The PDK used here is ASAP7 with modified .lib files: the timing, capacitance and power values were changed, while the .lef, .gds and wire RC files are unchanged. All results below are for the modified .lib, and differ from what the original PDK gives.

## src/rtl/stack_arbiter.sv

```systemverilog
// stack_arbiter: round-robin arbiter/sequencer sharing one LIFO stack between two requesters.
// Stack flags are checked in IDLE, so a rejected request never strobes the stack.
module stack_arbiter #(
    parameter int W = 4
) (
    input  logic         Clk,
    input  logic         RstN,
    input  logic         Req0,
    input  logic         Req1,
    input  logic         Op0,
    input  logic         Op1,
    input  logic [W-1:0] Din0,
    input  logic [W-1:0] Din1,
    output logic         Ack0,
    output logic         Ack1,
    output logic         Err,
    output logic [W-1:0] Dout,
    output logic         Busy,
    output logic         St_push,
    output logic         St_pop,
    output logic [W-1:0] St_Data_In,
    input  logic [W-1:0] St_Data_Out,
    input  logic         St_Full,
    input  logic         St_Empty,
    input  logic         St_Error
);
    // state   | meaning
    // IDLE    | arbitrate between unmasked requests
    // ISSUE   | single-cycle push/pop strobe to the stack
    // CAPTURE | sample popped data and stack error flag
    // RESP    | acknowledge winner, mask it for one cycle
    typedef enum logic [1:0] {IDLE, ISSUE, CAPTURE, RESP} state_t;

    state_t       state, state_nxt;
    logic         win, op, last;
    logic [1:0]   mask, eff, mask_d;
    logic         grant, win_nxt, op_nxt, illegal;
    logic [W-1:0] din_nxt, dout_d, st_din_d;
    logic         ack_d, ack_id, err_d, push_d, pop_d, busy_d;

    always_comb begin
        eff       = {Req1, Req0} & ~mask;
        grant     = |eff;
        win_nxt   = (&eff) ? ~last : eff[1];
        op_nxt    = win_nxt ? Op1 : Op0;
        din_nxt   = win_nxt ? Din1 : Din0;
        illegal   = op_nxt ? St_Full : St_Empty;
        state_nxt = state;
        case (state)
            IDLE:    if (grant) state_nxt = illegal ? RESP : ISSUE;
            ISSUE:   state_nxt = CAPTURE;
            CAPTURE: state_nxt = RESP;
            RESP:    state_nxt = IDLE;
            default: state_nxt = IDLE;
        endcase
    end

    // every output is registered, so the d-values describe the next cycle
    always_comb begin
        ack_d    = 1'b0;
        ack_id   = win;
        err_d    = 1'b0;
        push_d   = 1'b0;
        pop_d    = 1'b0;
        st_din_d = '0;
        dout_d   = Dout;
        mask_d   = 2'b00;
        busy_d   = (state_nxt != IDLE);
        case (state)
            IDLE: begin
                if (grant) begin
                    ack_id = win_nxt;
                    if (illegal) begin
                        ack_d = 1'b1;
                        err_d = 1'b1;
                    end else begin
                        push_d   = op_nxt;
                        pop_d    = ~op_nxt;
                        st_din_d = op_nxt ? din_nxt : '0;
                    end
                end
            end
            CAPTURE: begin
                ack_d = 1'b1;
                err_d = St_Error;
                if (!op) dout_d = St_Data_Out;
            end
            RESP:    mask_d = win ? 2'b10 : 2'b01;
            default: ;
        endcase
    end

    always_ff @(posedge Clk) begin
        if (RstN) begin
            state      <= IDLE;
            win        <= 1'b0;
            op         <= 1'b0;
            last       <= 1'b1;
            mask       <= 2'b00;
            Ack0       <= 1'b0;
            Ack1       <= 1'b0;
            Err        <= 1'b0;
            Dout       <= '0;
            Busy       <= 1'b0;
            St_push    <= 1'b0;
            St_pop     <= 1'b0;
            St_Data_In <= '0;
        end else begin
            state <= state_nxt;
            if (state == IDLE && grant) begin
                win  <= win_nxt;
                op   <= op_nxt;
                last <= win_nxt;
            end
            mask       <= mask_d;
            Ack0       <= ack_d & ~ack_id;
            Ack1       <= ack_d & ack_id;
            Err        <= err_d;
            Dout       <= dout_d;
            Busy       <= busy_d;
            St_push    <= push_d;
            St_pop     <= pop_d;
            St_Data_In <= st_din_d;
        end
    end
endmodule

```

## config.mk

```make
export PLATFORM = asap7
export DESIGN_NAME = stack_arbiter
export DESIGN_NICKNAME = d
export VERILOG_FILES = /design/src/rtl/stack_arbiter.sv
export SDC_FILE = /design/constraint.sdc
export NUM_CORES = 1
export LEC_CHECK = 0
export BC_NLDM_LIB_FILES = /design/modified/asap7sc7p5t_AO_RVT_FF_nldm_211120.lib /design/modified/asap7sc7p5t_INVBUF_RVT_FF_nldm_220122.lib /design/modified/asap7sc7p5t_OA_RVT_FF_nldm_211120.lib /design/modified/asap7sc7p5t_SIMPLE_RVT_FF_nldm_211120.lib /design/modified/asap7sc7p5t_SEQ_RVT_FF_nldm_220123.lib
export BUFFER_PORTS_ARGS = -buffer_cell BUFx2_ASAP7_75t_R
export CAP_MARGIN = 20
export CORE_AREA = 0.5 0.5 7.6 9.2
export CORNER = BC
export CTS_BUF_LIST = BUFx16f_ASAP7_75t_R
export DETAILED_ROUTE_END_ITERATION = 7
export DIE_AREA = 0 0 8.1 9.7
export GPL_TIMING_DRIVEN = 0
export MAX_ROUTING_LAYER = M5
export PLACE_DENSITY = 0.53
export SLEW_MARGIN = 40
export SYNTH_ARGS = -nofsm -noshare
export SYNTH_HDL_FRONTEND = slang
export SYNTH_SLANG_ARGS = --single-unit
export TNS_END_PERCENT = 30
```

## constraint.sdc

```tcl
# times in ps, capacitances in fF
create_clock -name Clk -period 120 [get_ports Clk]
set_input_delay 24 -clock Clk [delete_from_list [all_inputs] [get_ports Clk]]
set_output_delay 24 -clock Clk [all_outputs]
set_load 2 [all_outputs]
```

## asap7_excerpts/config.mk

```make
# From asap7/config.mk (excerpt)
# The design's config.mk overrides what is set with ?=.
export DONT_USE_CELLS          = *x1p*_ASAP7* *xp*_ASAP7*
export DONT_USE_CELLS          += SDF* ICG*
export MIN_ROUTING_LAYER       ?= M2
export MIN_CLK_ROUTING_LAYER   ?= M4
export MAX_ROUTING_LAYER       ?= M7
```

## asap7_excerpts/tech.lef

```lef
# From asap7/lef/asap7_tech_1x_201209.lef (excerpt)
LAYER M2
  TYPE ROUTING ;
  DIRECTION HORIZONTAL ;
  WIDTH 0.018 ;
  PITCH 0.045 0.036 ;
END M2
LAYER M3
  TYPE ROUTING ;
  DIRECTION VERTICAL ;
  PITCH 0.036 ;
  WIDTH 0.018 ;
END M3
LAYER M4
  TYPE ROUTING ;
  DIRECTION HORIZONTAL ;
  PITCH 0.048 ;
  WIDTH 0.024 ;
END M4
LAYER M5
  TYPE ROUTING ;
  DIRECTION VERTICAL ;
  PITCH 0.048 ;
  WIDTH 0.024 ;
END M5
LAYER M6
  TYPE ROUTING ;
  DIRECTION HORIZONTAL ;
  PITCH 0.064 ;
  WIDTH 0.032 ;
END M6
LAYER M7
  TYPE ROUTING ;
  DIRECTION VERTICAL ;
  PITCH 0.064 ;
  WIDTH 0.032 ;
  TYPE ROUTING ;
  DIRECTION VERTICAL ;
END M7
# From asap7/lef/asap7sc7p5t_28_R_1x_220121a.lef (excerpt)
SITE asap7sc7p5t
  CLASS CORE ;
  SIZE 0.054 BY 0.270 ;
END asap7sc7p5t
```

## asap7_excerpts/setRC.tcl

```tcl
# From asap7/setRC.tcl (excerpt)
# Resistance in kohm and capacitance in fF, per um of wire. Final timing uses extracted values instead.
set_layer_rc -layer M2 -resistance 4.62311E-02 -capacitance 1.84542E-01
set_layer_rc -layer M3 -resistance 3.63251E-02 -capacitance 1.53955E-01
set_layer_rc -layer M4 -resistance 2.03083E-02 -capacitance 1.89434E-01
set_layer_rc -layer M5 -resistance 1.93005E-02 -capacitance 1.71593E-01
set_layer_rc -layer M6 -resistance 1.18619E-02 -capacitance 1.76146E-01
set_layer_rc -layer M7 -resistance 1.25311E-02 -capacitance 1.47030E-01
set_wire_rc -signal -resistance 3.23151E-02 -capacitance 1.73323E-01
set_wire_rc -clock -resistance 5.13971E-02 -capacitance 1.44549E-01
```

## asap7_excerpts/modified/cells.lib

```liberty
/* Modified .lib (not the original ASAP7 values) */
/* Excerpt of the modified library that the flow read. Cells: for some kinds of gate, the type with
   the most total area after synthesis (run 1). Some cells of the worst setup path after synthesis
   (run 1) are included. Delay tables are given for some arcs of that path, cut to the rows and
   columns near its slews and loads. Further tables are examples, with their first few index points
   only. All files have the units and conditions of the first. Everything else is left out. */
/* /design/modified/asap7sc7p5t_AO_RVT_FF_nldm_211120.lib (modified) */
library (asap7sc7p5t_AO_RVT_FF_nldm_211120) {
  delay_model : table_lookup;
  capacitive_load_unit (1,ff);
  leakage_power_unit : "1pW";
  time_unit : "1ps";
  voltage_unit : "1V";
  nom_voltage : 0.77;
  lu_table_template (delay_template_7x7_x1) {
    variable_1 : input_net_transition;
    variable_2 : total_output_net_capacitance;
  }
  cell (AO21x1_ASAP7_75t_R) {
    area : 0.08748;
    leakage_power () {
      value : 35.2665;
    }
    pin (Y) {
      direction : output;
      function : "(A1 * A2) + (B)";
      timing () {
        related_pin : "A1";
        timing_sense : positive_unate;
        timing_type : combinational;
        cell_rise (delay_template_7x7_x1) {
          index_1 ("5, 10, 20");
          index_2 ("0.72, 1.44");
          values ( \
            "6.52192, 7.72507", \
            "6.9863, 8.19142", \
            "7.75517, 8.98233" \
          );
        }
      }
    }
    pin (A1) {
      direction : input;
      capacitance : 0.570407;
    }
    pin (A2) {
      direction : input;
      capacitance : 0.583439;
    }
    pin (B) {
      direction : input;
      capacitance : 0.583706;
    }
  }
}
/* /design/modified/asap7sc7p5t_INVBUF_RVT_FF_nldm_220122.lib (modified) */
library (asap7sc7p5t_INVBUF_RVT_FF_nldm_211120) {
  lu_table_template (delay_template_7x7_x1) {
    variable_1 : input_net_transition;
    variable_2 : total_output_net_capacitance;
  }
  power_lut_template (power_template_7x7_x1) {
    variable_1 : input_transition_time;
    variable_2 : total_output_net_capacitance;
  }
  cell (BUFx2_ASAP7_75t_R) {
    area : 0.0729;
    leakage_power () {
      value : 46.9684;
    }
    pin (Y) {
      direction : output;
      function : "A";
      timing () {
        related_pin : "A";
        timing_sense : positive_unate;
        timing_type : combinational;
        cell_rise (delay_template_7x7_x1) {
          index_1 ("5, 10");
          index_2 ("1.44, 2.88");
          values ( \
            "9.11143, 10.7535", \
            "10.2062, 11.8441" \
          );
        }
      }
    }
    pin (A) {
      direction : input;
      capacitance : 0.519338;
    }
  }
  cell (INVx1_ASAP7_75t_R) {
    area : 0.04374;
    leakage_power () {
      value : 17.6127;
    }
    pin (Y) {
      direction : output;
      function : "!A";
      timing () {
        related_pin : "A";
        timing_sense : negative_unate;
        timing_type : combinational;
        cell_rise (delay_template_7x7_x1) {
          index_1 ("5, 10, 20");
          index_2 ("0.72, 1.44");
          values ( \
            "2.72847, 3.76594", \
            "3.50493, 4.64938", \
            "4.60376, 6.12394" \
          );
        }
      }
      internal_power () {
        related_pin : "A";
        rise_power (power_template_7x7_x1) {
          index_1 ("5, 10, 20");
          index_2 ("0.72, 1.44");
          values ( \
            "0.138941, 0.143097", \
            "0.133777, 0.136278", \
            "0.135581, 0.136558" \
          );
        }
      }
    }
    pin (A) {
      direction : input;
      capacitance : 0.717902;
    }
  }
}
/* /design/modified/asap7sc7p5t_OA_RVT_FF_nldm_211120.lib (modified) */
library (asap7sc7p5t_OA_RVT_FF_nldm_211120) {
  lu_table_template (delay_template_7x7_x1) {
    variable_1 : input_net_transition;
    variable_2 : total_output_net_capacitance;
  }
  power_lut_template (power_template_7x7_x1) {
    variable_1 : input_transition_time;
    variable_2 : total_output_net_capacitance;
  }
  cell (OA211x2_ASAP7_75t_R) {
    area : 0.11664;
    leakage_power () {
      value : 50.5402;
    }
    pin (Y) {
      direction : output;
      function : "(A1 * B * C) + (A2 * B * C)";
      timing () {
        related_pin : "A1";
        timing_sense : positive_unate;
        timing_type : combinational;
        cell_rise (delay_template_7x7_x1) {
          index_1 ("5, 10");
          index_2 ("1.44, 2.88");
          values ( \
            "12.0026, 13.791", \
            "12.8828, 14.6118" \
          );
        }
      }
      internal_power () {
        related_pin : "C";
        when : "(!A1 * A2 * B)";
        rise_power (power_template_7x7_x1) {
          index_1 ("5, 10, 20");
          index_2 ("1.44, 2.88");
          values ( \
            "0.295083, 0.302797", \
            "0.292346, 0.299799", \
            "0.28895, 0.295246" \
          );
        }
      }
    }
    pin (A1) {
      direction : input;
      capacitance : 0.519519;
    }
    pin (A2) {
      direction : input;
      capacitance : 0.547602;
    }
    pin (B) {
      direction : input;
      capacitance : 0.419536;
    }
    pin (C) {
      direction : input;
      capacitance : 0.429371;
    }
  }
}
/* /design/modified/asap7sc7p5t_SIMPLE_RVT_FF_nldm_211120.lib (modified) */
library (asap7sc7p5t_SIMPLE_RVT_FF_nldm_250407) {
  lu_table_template (delay_template_7x7) {
    variable_1 : input_net_transition;
    variable_2 : total_output_net_capacitance;
  }
  cell (AND2x2_ASAP7_75t_R) {
    area : 0.08748;
    cell_leakage_power : 47.5225;
    leakage_power () {
      value : 47.5225;
    }
    pin (Y) {
      direction : output;
      function : "(A * B)";
    }
    pin (A) {
      direction : input;
      capacitance : 0.62208;
    }
    pin (B) {
      direction : input;
      capacitance : 0.634712;
    }
  }
  cell (AND2x4_ASAP7_75t_R) {
    area : 0.1458;
    pin (Y) {
      direction : output;
      function : "(A * B)";
      timing () {
        related_pin : "A";
        timing_sense : positive_unate;
        timing_type : combinational;
        cell_rise (delay_template_7x7) {
          index_1 ("10, 20, 40");
          index_2 ("2.88, 5.76, 11.52, 23.04");
          values ( \
            "12.4097, 14.4589, 17.9969, 24.4973", \
            "13.805, 15.8663, 19.4297, 25.9332", \
            "15.7957, 17.8971, 21.5151, 28.0828" \
          );
        }
      }
    }
    pin (A) {
      direction : input;
      capacitance : 1.24112;
    }
    pin (B) {
      direction : input;
      capacitance : 1.19603;
    }
  }
  cell (AND3x2_ASAP7_75t_R) {
    area : 0.10206;
    pin (Y) {
      direction : output;
      function : "(A * B * C)";
      timing () {
        related_pin : "B";
        timing_sense : positive_unate;
        timing_type : combinational;
        cell_rise (delay_template_7x7) {
          index_1 ("5, 10");
          index_2 ("1.44, 2.88");
          values ( \
            "16.8023, 19.2042", \
            "17.5981, 20.0003" \
          );
        }
      }
    }
    pin (A) {
      direction : input;
      capacitance : 0.719539;
    }
    pin (B) {
      direction : input;
      capacitance : 0.673569;
    }
    pin (C) {
      direction : input;
      capacitance : 0.71007;
    }
  }
  cell (AND3x4_ASAP7_75t_R) {
    area : 0.20412;
    pin (Y) {
      direction : output;
      function : "(A * B * C)";
      timing () {
        related_pin : "C";
        timing_sense : positive_unate;
        timing_type : combinational;
        cell_rise (delay_template_7x7) {
          index_1 ("5, 10, 20");
          index_2 ("2.88, 5.76");
          values ( \
            "17.0509, 19.4725", \
            "17.7595, 20.1816", \
            "18.9217, 21.3412" \
          );
        }
      }
    }
    pin (A) {
      direction : input;
      capacitance : 1.19379;
    }
    pin (B) {
      direction : input;
      capacitance : 1.14478;
    }
    pin (C) {
      direction : input;
      capacitance : 1.18381;
    }
  }
  cell (NAND2x1_ASAP7_75t_R) {
    area : 0.08748;
    cell_leakage_power : 42.3532;
    leakage_power () {
      value : 42.3532;
    }
    pin (Y) {
      direction : output;
      function : "(!A) + (!B)";
      timing () {
        related_pin : "A";
        timing_sense : negative_unate;
        timing_type : combinational;
        cell_rise (delay_template_7x7) {
          index_1 ("5, 10");
          index_2 ("0.72, 1.44, 2.88");
          values ( \
            "6.2815, 7.90333, 11.0559", \
            "7.60912, 9.24064, 12.4147" \
          );
        }
      }
    }
    pin (A) {
      direction : input;
      capacitance : 1.18688;
    }
    pin (B) {
      direction : input;
      capacitance : 1.1886;
    }
  }
  cell (NOR2x1_ASAP7_75t_R) {
    area : 0.08748;
    cell_leakage_power : 22.4777;
    leakage_power () {
      value : 22.4777;
    }
    pin (Y) {
      direction : output;
      function : "(!A * !B)";
      timing () {
        related_pin : "A";
        timing_sense : negative_unate;
        timing_type : combinational;
        cell_rise (delay_template_7x7) {
          index_1 ("5, 10");
          index_2 ("0.72, 1.44");
          values ( \
            "3.77544, 4.82658", \
            "4.45359, 5.53828" \
          );
        }
      }
    }
    pin (A) {
      direction : input;
      capacitance : 0.99139;
    }
    pin (B) {
      direction : input;
      capacitance : 1.00481;
    }
  }
  cell (OR4x2_ASAP7_75t_R) {
    area : 0.11664;
    cell_leakage_power : 77.9886;
    leakage_power () {
      value : 77.9886;
    }
    pin (Y) {
      direction : output;
      function : "(A) + (B) + (C) + (D)";
      timing () {
        related_pin : "A";
        timing_sense : positive_unate;
        timing_type : combinational;
        cell_rise (delay_template_7x7) {
          index_1 ("5, 10");
          index_2 ("1.44, 2.88, 5.76");
          values ( \
            "6.28241, 7.48786, 9.66281", \
            "7.12525, 8.33031, 10.5107" \
          );
        }
      }
    }
    pin (A) {
      direction : input;
      capacitance : 0.571549;
    }
    pin (B) {
      direction : input;
      capacitance : 0.534154;
    }
    pin (C) {
      direction : input;
      capacitance : 0.532164;
    }
    pin (D) {
      direction : input;
      capacitance : 0.547852;
    }
  }
  cell (XOR2x2_ASAP7_75t_R) {
    area : 0.16038;
    cell_leakage_power : 100.941;
    leakage_power () {
      value : 100.941;
    }
    pin (Y) {
      direction : output;
      function : "(A * !B) + (!A * B)";
      timing () {
        related_pin : "A";
        timing_sense : non_unate;
        timing_type : combinational;
        cell_rise (delay_template_7x7) {
          index_1 ("5, 10, 20");
          index_2 ("1.44, 2.88");
          values ( \
            "15.0214, 16.7025", \
            "15.9756, 17.6594", \
            "17.635, 19.3203" \
          );
        }
      }
    }
    pin (A) {
      direction : input;
      capacitance : 1.17507;
    }
    pin (B) {
      direction : input;
      capacitance : 1.27645;
    }
  }
}
/* /design/modified/asap7sc7p5t_SEQ_RVT_FF_nldm_220123.lib (modified) */
library (asap7sc7p5t_SEQ_RVT_FF_nldm_220123) {
  lu_table_template (delay_template_7x7) {
    variable_1 : input_net_transition;
    variable_2 : total_output_net_capacitance;
  }
  power_lut_template (passive_power_template_7x1) {
    variable_1 : input_transition_time;
  }
  cell (DFFHQNx1_ASAP7_75t_R) {
    area : 0.2916;
    leakage_power () {
      value : 116.037;
    }
    pin (QN) {
      direction : output;
      function : "IQN";
      timing () {
        related_pin : "CLK";
        timing_sense : non_unate;
        timing_type : rising_edge;
        cell_rise (delay_template_7x7) {
          index_1 ("5, 10, 20");
          index_2 ("2.88, 5.76");
          values ( \
            "28.9224, 35.1217", \
            "29.9691, 36.1823", \
            "31.7361, 37.9364" \
          );
        }
      }
    }
    pin (CLK) {
      direction : input;
      capacitance : 0.600311;
      internal_power () {
        when : "(!D * !QN)";
        fall_power (passive_power_template_7x1) {
          index_1 ("5, 10, 20");
          values ( \
            "1.1898, 1.18019, 1.17165" \
          );
        }
      }
    }
    pin (D) {
      direction : input;
      capacitance : 0.714552;
    }
    ff (IQN,IQNN) {
      clocked_on : "CLK";
      next_state : "!D";
    }
  }
}
```

Results with the modified .lib:
======== Cells and area after synthesis (run 1), for the excerpt's cell types ========
instances and area
  library cell                   number  area of all instances (um2)
  DFFHQNx1                       21      6.124
  OA211x2                        11      1.283
  INVx1                          24      1.050
  AO21x1                         7       0.612
  NAND2x1                        6       0.525
  AND2x2                         5       0.437
  AND3x2                         4       0.408
  AND2x4                         2       0.292
  OR4x2                          2       0.233
  BUFx2                          3       0.219
  AND3x4                         1       0.204
  NOR2x1                         2       0.175
  XOR2x2                         1       0.160
  types not in the excerpt (14)  21      2.945
  total                          110     14.667

======== Worst setup path after synthesis (run 1), arc by arc ========
OpenSTA, ideal clock, no wires.
launch
  path type ............................... register -> register
  clock arrival at the launching flip-flop .. 0.0 ps
arcs
  library cell  pins       transitions   input transition (ps)  fanout  load (fF)  arc delay (ps)  output arrival (ps)
  DFFHQNx1      CLK to QN  rise to rise  0.0                    6       4.61       31.6            31.6
  AND2x4        A to Y     rise to rise  24.2                   7       6.75       16.9            48.5
  AND2x4        A to Y     rise to rise  11.7                   3       2.36       12.3            60.8
  AND3x4        C to Y     rise to rise  6.2                    5       3.33       17.6            78.4
  AND3x2        B to Y     rise to rise  9.1                    1       0.71       16.2            94.6
end of the path
  data arrival time ....................... 94.6 ps
  required time ........................... 109.8 ps
  path slack .............................. 15.1 ps

Results with the modified .lib:
==> metrics.yaml, run 1 <==
run_status:
  status: "finished clean"
placement:
  place_congestion: 0.553
  dpl-instance-area_um2: 19.0
  io_buffers: 34
  detailed_place_hpwl_um: 200
  dp_slack_ps: 6.29
grt:
  grt_pass1_vias: 1050
  grt_max_degree: 12
  track_usage: 0.0530
  grt_pass1_wl_um: 418
  grt-ovfl-total: 0
worst_setup_path:
  critPathCaptureType: "flop"
  path_max_fanout: 7
  cp.required_ps: 133
  cp_top_family: "simple AND/OR/NAND/NOR gates"
  cp.depth: 4
  worstPathCellList: "AND2x4 > AND2x4 > AND3x4 > AND3x2"
  regToRegStartpoint: "state[1]"
  crit_path_end: "St_Data_In[1]"
  r2r_slack_ps: 12
  cp_slowest_stage_delay_ps: 35
  critPathKind: "flop to flop"
  slowest_stage: "DFFHQNx1"
  crit_top_cell: "AND2x4"
  r2r-end: "St_Data_In[1]"
  cp.arrival_ps: 121
  critPathLaunchType: "flop"
  cp-startpoint: "state[1]"
  rr_worst_depth: 4
  cp.buffers_inverters: 0
sta:
  max_clock_freq_mhz: 9290
  relSlewSlack: 0.908
  period_minus_slack_ps: 108
  clock_skew_ps: 1.46
  maxSlewViolCount: 0
  period_share: 0.897
  rsz0062_at_grt: "false"
  fin_ws_ps: 12.3
  worstMarginPinSlew_ps: 29.4
  hold_viol_final: 0
  setup_viol: 0
  setup_tns_ps: 0
clock_tree:
  numCtsBuffers: 3
  cts_setup_buffers: 0
  htree_levels: 1
  cts_hold_buf: 0
  root_buffer: "BUFx16f"
  cts.sinks: 21
  cts_buffer_depth: 2
  path_clk_slew_ps: 6
  clock_latency_ps: 21
  cts_resized: 0
  cts_tree: "built"
die:
  rows: 32
  io_pins: 35
  dieHeight_um: 9.70
  start_util: 0.242
  fp.dieW_um: 8.10
  core_um2: 60.7
  dieArea_um2: 78.6
drt:
  wl_um: 238
  route.detailed.drc: 0
  final_antenna_net_count: 0
  drtIter0Drc: 23
  wl_per_cell_um: 1.12
  route.m4.wl_um: 13
  first_pass_iters: 2
  wl_m3_um: 115
  vias_per_cell: 4.75
  wl_m2_um: 97
  routed-via-count: 1008
layout:
  fin_util: 0.330
  fillers: 310
  diodes: 0
  multi_input_area_um2: 7.04
  area_delta_synth_final_pct: 36.5
  nNetsFinal: 170
  regArea_um2: 6.12
  drive_gt1_frac: 0.520
  design_area_um2: 20.0
logic_synthesis:
  syn-mean-instance-area_um2: 0.133
  yosys_warnings: 1
  syn-cell-area_um2: 14.7
  synthTopCellsByArea: "DFFHQNx1, OA211x2, OA31x2, INVx1, AO21x1"
  ys_async_sr_fraction: 0
  synth_seq_cells: 21
  synth_nets: 131
  synth_cell_types: 27
  syn_inst: 110
  ys.flop_type: "DFFHQNx1"
  synth_area_leader_cell: "DFFHQNx1"
  ys_seq_area_frac: 0.417
  yosys.area.top_type_share: 0.417
power_and_ir_drop:
  power_density_nw_per_um2: 66400
  p_leak_uw: 0.00707
  vdd_ir_drop_max_mv: 10.4
  finalPower_uw: 1330
worst_hold_path:
  worstHoldPathType: "input port to flop"
run:
  cap_violations: 0
[worst min path at each step]
stage	start	end	slack, ps	depth (start not counted)
after floorplan	St_Empty	St_pop	25	2
after global placement	win	mask[1]	28	2
after detailed placement	win	mask[1]	28	2
after CTS	St_Empty	St_pop	13	3
after global routing	St_Empty	St_pop	13	3
final	St_Empty	St_pop	13	3
[flip-flops by register name, indices dropped and copies added (netlist names), 2 cells and up]
register / count
state: 2
St_Data_In: 4
Dout: 4
mask: 2
[cells in the final DEF, fill, tap and decap left out, types with 2 or more instances in the layout]
cell type,instances
BUFx2,37
INVx1,25
DFFHQNx1,21
OA211x2,11
AO21x1,7
NAND2x1,6
AND2x2,5
OA31x2,5
AND3x2,4
OA21x2,3
BUFx16f,3
AND2x4,2
OR4x2,2
OR3x1,2
NOR2x1,2
[per-stage QoR]
| step | hold slack [ps] | instances |
|---|---|---|
| after floorplan | 25.0 | 110 |
| after global placement | 28.2 | 208 |
| after detailed placement | 28.3 | 208 |
| after CTS | 13.5 | 212 |
| after global routing | 13.3 | 212 |
| final | 13.4 | 212 |
[cell families after synthesis]
group	Yosys count	synth area share
AO/OA/AOI/OAI	30	0.261
AND/OR/NAND/NOR	29	0.208
flip-flops	21	0.417
buffers and inverters	29	0.102
XOR/XNOR	1	0.0109
[layout make-up]
type | instances | share of cell area
sequential | 21 | 0.306
inverter | 24 | 0.0524
clock buffer | 3 | 0.0481
multi-input combinational | 60 | 0.352
clock inverter | 1 | 0.00219
buffer | 5 | 0.0226
timing repair buffer | 34 | 0.124
tap | 64 | 0.0932
[worst min-delay path, delay by kind of cell]
kind                   cells  cell delay, ps
AND/OR/NAND/NOR            2               8
buffers and inverters      1               8
[routing by layer]
metal,track usage,part of all wire,up-vias
M7,-,0,-
M1,-,-,440
M4,0.0157,0.055,19
M5,0.0187,0.055,0
M6,-,0,0
M3,0.0801,0.48,47
M2,0.0852,0.41,502
[cell usage after synthesis (2+ instances only)]
cell / number
DFFHQNx1: 21
AND2x4: 2
NOR2x1: 2
OA31x2: 5
OA21x2: 3
OA211x2: 11
AND3x2: 4
NAND2x1: 6
AO21x1: 7
BUFx2: 3
OR4x2: 2
INVx1: 24
OR3x1: 2
AND2x2: 5
[power by group]
part,internal [uW],switching (uW)
Sequential,582,31.6
Combinational,236,169
Clock,203,108
Total,1020,308
No activity file was read; power rests on OpenSTA's default activity.
==> run 2, diff against run 1 <==
- CORE_AREA: 0.5 0.5 7.6 9.2 -> 0.5 0.5 5.9 7.1
- DIE_AREA: 0 0 8.1 9.7 -> 0 0 6.4 7.6
- PLACE_DENSITY: 0.53 -> 0.77
Results with the modified .lib:
==> metrics.yaml, run 2 (synthesized netlist as in run 1, its figures left out) <==
grt:
  grt_pass1_vias: 1081
  grt-ovfl-total: 0
  track_usage: 0.0876
  grt_max_degree: 12
  grt_pass1_wl_um: 431
clock_tree:
  cts.sinks: 21
  cts_resized: 0
  path_clk_slew_ps: 6
  cts_setup_buffers: 0
  clock_latency_ps: 20
  cts_tree: "built"
  numCtsBuffers: 3
  cts_hold_buf: 0
  root_buffer: "BUFx16f"
  htree_levels: 1
  cts_buffer_depth: 2
sta:
  relSlewSlack: 0.908
  period_minus_slack_ps: 107
  clock_skew_ps: 1.04
  period_share: 0.894
  setup_tns_ps: 0
  maxSlewViolCount: 0
  worstMarginPinSlew_ps: 29.6
  hold_viol_final: 0
  max_clock_freq_mhz: 9320
  setup_viol: 0
  rsz0062_at_grt: "false"
worst_setup_path:
  cp.buffers_inverters: 1
  path_max_fanout: 7
  critPathKind: "flop to flop"
  slowest_stage: "DFFHQNx1"
  cp.arrival_ps: 120
  cp_slowest_stage_delay_ps: 25
  cp_top_family: "simple AND/OR/NAND/NOR gates"
  crit_top_cell: "AND2x4"
  critPathLaunchType: "flop"
  cp.required_ps: 133
  critPathCaptureType: "flop"
  worstPathCellList: "BUFx6f > AND2x4 > AND2x4 > AND3x4 > AND3x2"
drt:
  wl_um: 240
  final_antenna_net_count: 0
  wl_m3_um: 121
  wl_per_cell_um: 1.22
  routed-via-count: 1037
  drtIter0Drc: 0
  wl_m2_um: 84
  first_pass_iters: 1
  vias_per_cell: 5.29
  route.detailed.drc: 0
  route.m4.wl_um: 17
layout:
  final_cell_mix: "BUFx2, INVx1, DFFHQNx1"
  diodes: 0
  area_delta_synth_final_pct: 33.3
  reg_top3: "Dout: 4 flops, St_Data_In: 4 flops"
  drive_gt1_frac: 0.520
  instances_no_fill: 196
  nNetsFinal: 170
  fillers: 189
  final_common_cell: "BUFx2"
die:
  start_util: 0.423
  io_pins: 35
  rows: 24
  core_um2: 34.6
  fp.dieW_um: 6.40
  dieArea_um2: 48.6
  dieHeight_um: 7.60
power_and_ir_drop:
  finalPower_uw: 1330
  pwr-share-clk: 0.233
  p_int_uw: 1020
  power_density_nw_per_um2: 68100
  sequentialPowerShare: 0.461
  vdd_ir_drop_max_mv: 24.1
  p_leak_uw: 0.00707
  combinationalPowerShare: 0.306
  power.net_switching_uw: 309
  netSwitchingFraction: 0.232
placement:
  place_congestion: 0.532
  io_buffers: 34
  detailed_place_hpwl_um: 196
  dpl.cell_count: 192
run:
  cap_violations: 0
run_status:
  status: "finished clean"
worst_hold_path:
  worstHoldPathType: "input port to flop"
-- run 2: power by group through the flow --
stage | clock [uW] | combinational, uW | sequential, uW
6_report | 310 | 408 | 614
4_1_cts | 311 | 410 | 614
3_3_place_gp | 0 | 402 | 621
5_1_grt | 319 | 426 | 616
3_5_place_dp | 0 | 409 | 622
2_1_floorplan | 0 | 345 | 619
-- run 2: worst paths after layout --
path,end,depth (start not counted),start,slack (ps)
max,St_Data_In[0],5,state[0],13
min,St_pop,3,St_Empty,14
max reg2reg,St_Data_In[0],5,state[0],13
min reg2reg,mask[1],2,win,28
-- run 2: cell type report --
type | instances | area (um2) | area share
Buffer | 5 | 0.452 | 0.0231
Clock buffer | 3 | 0.962 | 0.0492
Clock inverter | 1 | 0.0437 | 0.00224
Inverter | 24 | 1.05 | 0.0537
Multi-Input combinational cell | 60 | 7.04 | 0.360
Sequential cell | 21 | 6.12 | 0.313
Tap cell | 48 | 1.40 | 0.0716
Timing Repair Buffer | 34 | 2.48 | 0.127
-- run 2: tightest hold or removal path, cell delays in order --
cell and delay (ps):
BUFx2 8, OR3x1 5, NOR2x1 3
-- run 2: metrics by stage --
stage	hold slack, ps	setup WS (ps)	cell area, um2	utilization
2_1_floorplan	25.0	15.1	14.7	-
3_3_place_gp	27.9	8.02	18.5	0.535
3_5_place_dp	28.3	7.21	18.5	0.535
4_1_cts	14.0	12.4	19.6	0.564
5_1_grt	13.8	10.4	19.6	0.564
6_report	13.9	12.7	19.6	0.564
-- run 2: per-layer routing --
metal	vias to the layer above	track usage	part of all wire
M7	-	-	0
M5	0	0.0368	0.071
M2	521	0.129	0.35
M4	22	0.0258	0.071
M3	54	0.138	0.50
M6	0	-	0
M1	440	-	-
==> run 3, diff against run 2 <==
- CAP_MARGIN: 20 -> 0
- CORE_AREA: 0.5 0.5 5.9 7.1 -> 1 1 6.4 7.6
- DIE_AREA: 0 0 6.4 7.6 -> 0 0 7.4 8.6
Results with the modified .lib:
==> metrics.yaml, run 3 (synthesized netlist as in run 1, its figures left out) <==
run_status:
  status: "finished clean"
layout:
  design_area_um2: 19.6
  fillers: 189
  area_delta_synth_final_pct: 33.3
  final_cell_mix: "BUFx2, INVx1, DFFHQNx1"
  reg_top3: "Dout: 4 flops, St_Data_In: 4 flops"
  final_common_cell: "BUFx2"
  nNetsFinal: 170
  diodes: 0
  drive_gt1_frac: 0.520
  fin_util: 0.564
drt:
  drtIter0Drc: 40
  wl_um: 237
  routed-via-count: 988
  vias_per_cell: 5.04
  first_pass_iters: 3
  wl_per_cell_um: 1.21
  final_antenna_net_count: 0
  route.detailed.drc: 0
sta:
  holdWs_ps: 14.2
  period_share: 0.912
  relSlewSlack: 0.910
  maxSlewViolCount: 0
  period_minus_slack_ps: 109
  setup_viol: 0
  max_clock_freq_mhz: 9140
  rsz0062_at_grt: "false"
  hold_viol_final: 0
  setup_tns_ps: 0
  clock_skew_ps: 1.56
  worstMarginPinSlew_ps: 28.7
power_and_ir_drop:
  vdd_ir_drop_max_mv: 27.9
  p_int_uw: 1020
  combinationalPowerShare: 0.307
  power.net_switching_uw: 305
  netSwitchingFraction: 0.230
  pwr-share-clk: 0.230
  sequentialPowerShare: 0.463
  p_leak_uw: 0.00707
  power_density_nw_per_um2: 67900
grt:
  track_usage: 0.0650
  grt_pass1_wl_um: 411
  grt_max_degree: 12
  grt_pass1_vias: 1037
  grt-ovfl-total: 0
clock_tree:
  root_buffer: "BUFx16f"
  clock_latency_ps: 20
  numCtsBuffers: 3
  cts.sinks: 21
  cts_buffer_depth: 2
  cts_tree: "built"
  path_clk_slew_ps: 7
  cts_hold_buf: 0
  cts_resized: 0
  htree_levels: 1
  cts_setup_buffers: 0
placement:
  io_buffers: 34
  detailed_place_hpwl_um: 205
  place_congestion: 0.533
  dpl-instance-area_um2: 18.5
die:
  dieHeight_um: 8.60
  io_pins: 35
  rows: 24
  start_util: 0.423
  fp.dieW_um: 7.40
  dieArea_um2: 63.6
  core_um2: 34.6
worst_setup_path:
  cp.arrival_ps: 121
  critPathCaptureType: "flop"
  cp.required_ps: 132
  critPathKind: "flop to flop"
  path_max_fanout: 7
  critPathLaunchType: "flop"
run:
  cap_violations: 0
worst_hold_path:
  worstHoldPathType: "input port to flop"
## run 3: power by group through the flow
| stage | registers (uW) | logic (uW) | clock network, uW |
|---|---|---|---|
| 3_5_place_dp | 623 | 409 | 0 |
| 3_3_place_gp | 621 | 403 | 0 |
| 5_1_grt | 616 | 423 | 317 |
| 6_report | 614 | 407 | 306 |
| 2_1_floorplan | 619 | 345 | 0 |
| 4_1_cts | 615 | 410 | 308 |
## run 3: final timing paths
kind | start | end | slack (ps) | cells past startpoint
max reg2reg | state[1] | St_Data_In[2] | 11 | 4
min | St_Empty | St_pop | 14 | 3
min reg2reg | win | mask[1] | 28 | 2
max | state[1] | St_Data_In[2] | 11 | 4
## run 3: worst max-delay path, cell delays in order, from the launching register on
cell and delay [ps]:
DFFHQNx1 34, AND2x4 17, AND2x4 13, AND3x4 18, AND3x2 17
## run 3: final cells by class
cell class	count	area [um2]	share of cell area
multi-input cells	60	7.04	0.360
flip-flops and latches	21	6.12	0.313
repair buffers	34	2.48	0.127
well taps	48	1.40	0.0716
inverters	24	1.05	0.0537
clock buffers	3	0.962	0.0492
plain buffers	5	0.452	0.0231
clock inverters	1	0.0437	0.00224
## run 3: through the flow
step	setup slack (ps)	std cells	power (uW)
3_5_place_dp	7.23	192	1030
3_3_place_gp	7.97	192	1020
6_report	10.6	196	1330
2_1_floorplan	15.1	110	963
5_1_grt	8.83	196	1360
4_1_cts	12.0	196	1330
## run 3: routing by layer
| layer | vias to the layer above | track usage | wire length [um] | share of wire |
|---|---|---|---|---|
| M7 | - | - | 0 | 0 |
| M6 | 0 | - | 0 | 0 |
| M5 | 0 | 0.0269 | 14 | 0.059 |
| M4 | 18 | 0.0200 | 24 | 0.10 |
| M3 | 52 | 0.0931 | 115 | 0.49 |
| M2 | 478 | 0.106 | 83 | 0.35 |
| M1 | 440 | - | - | - |
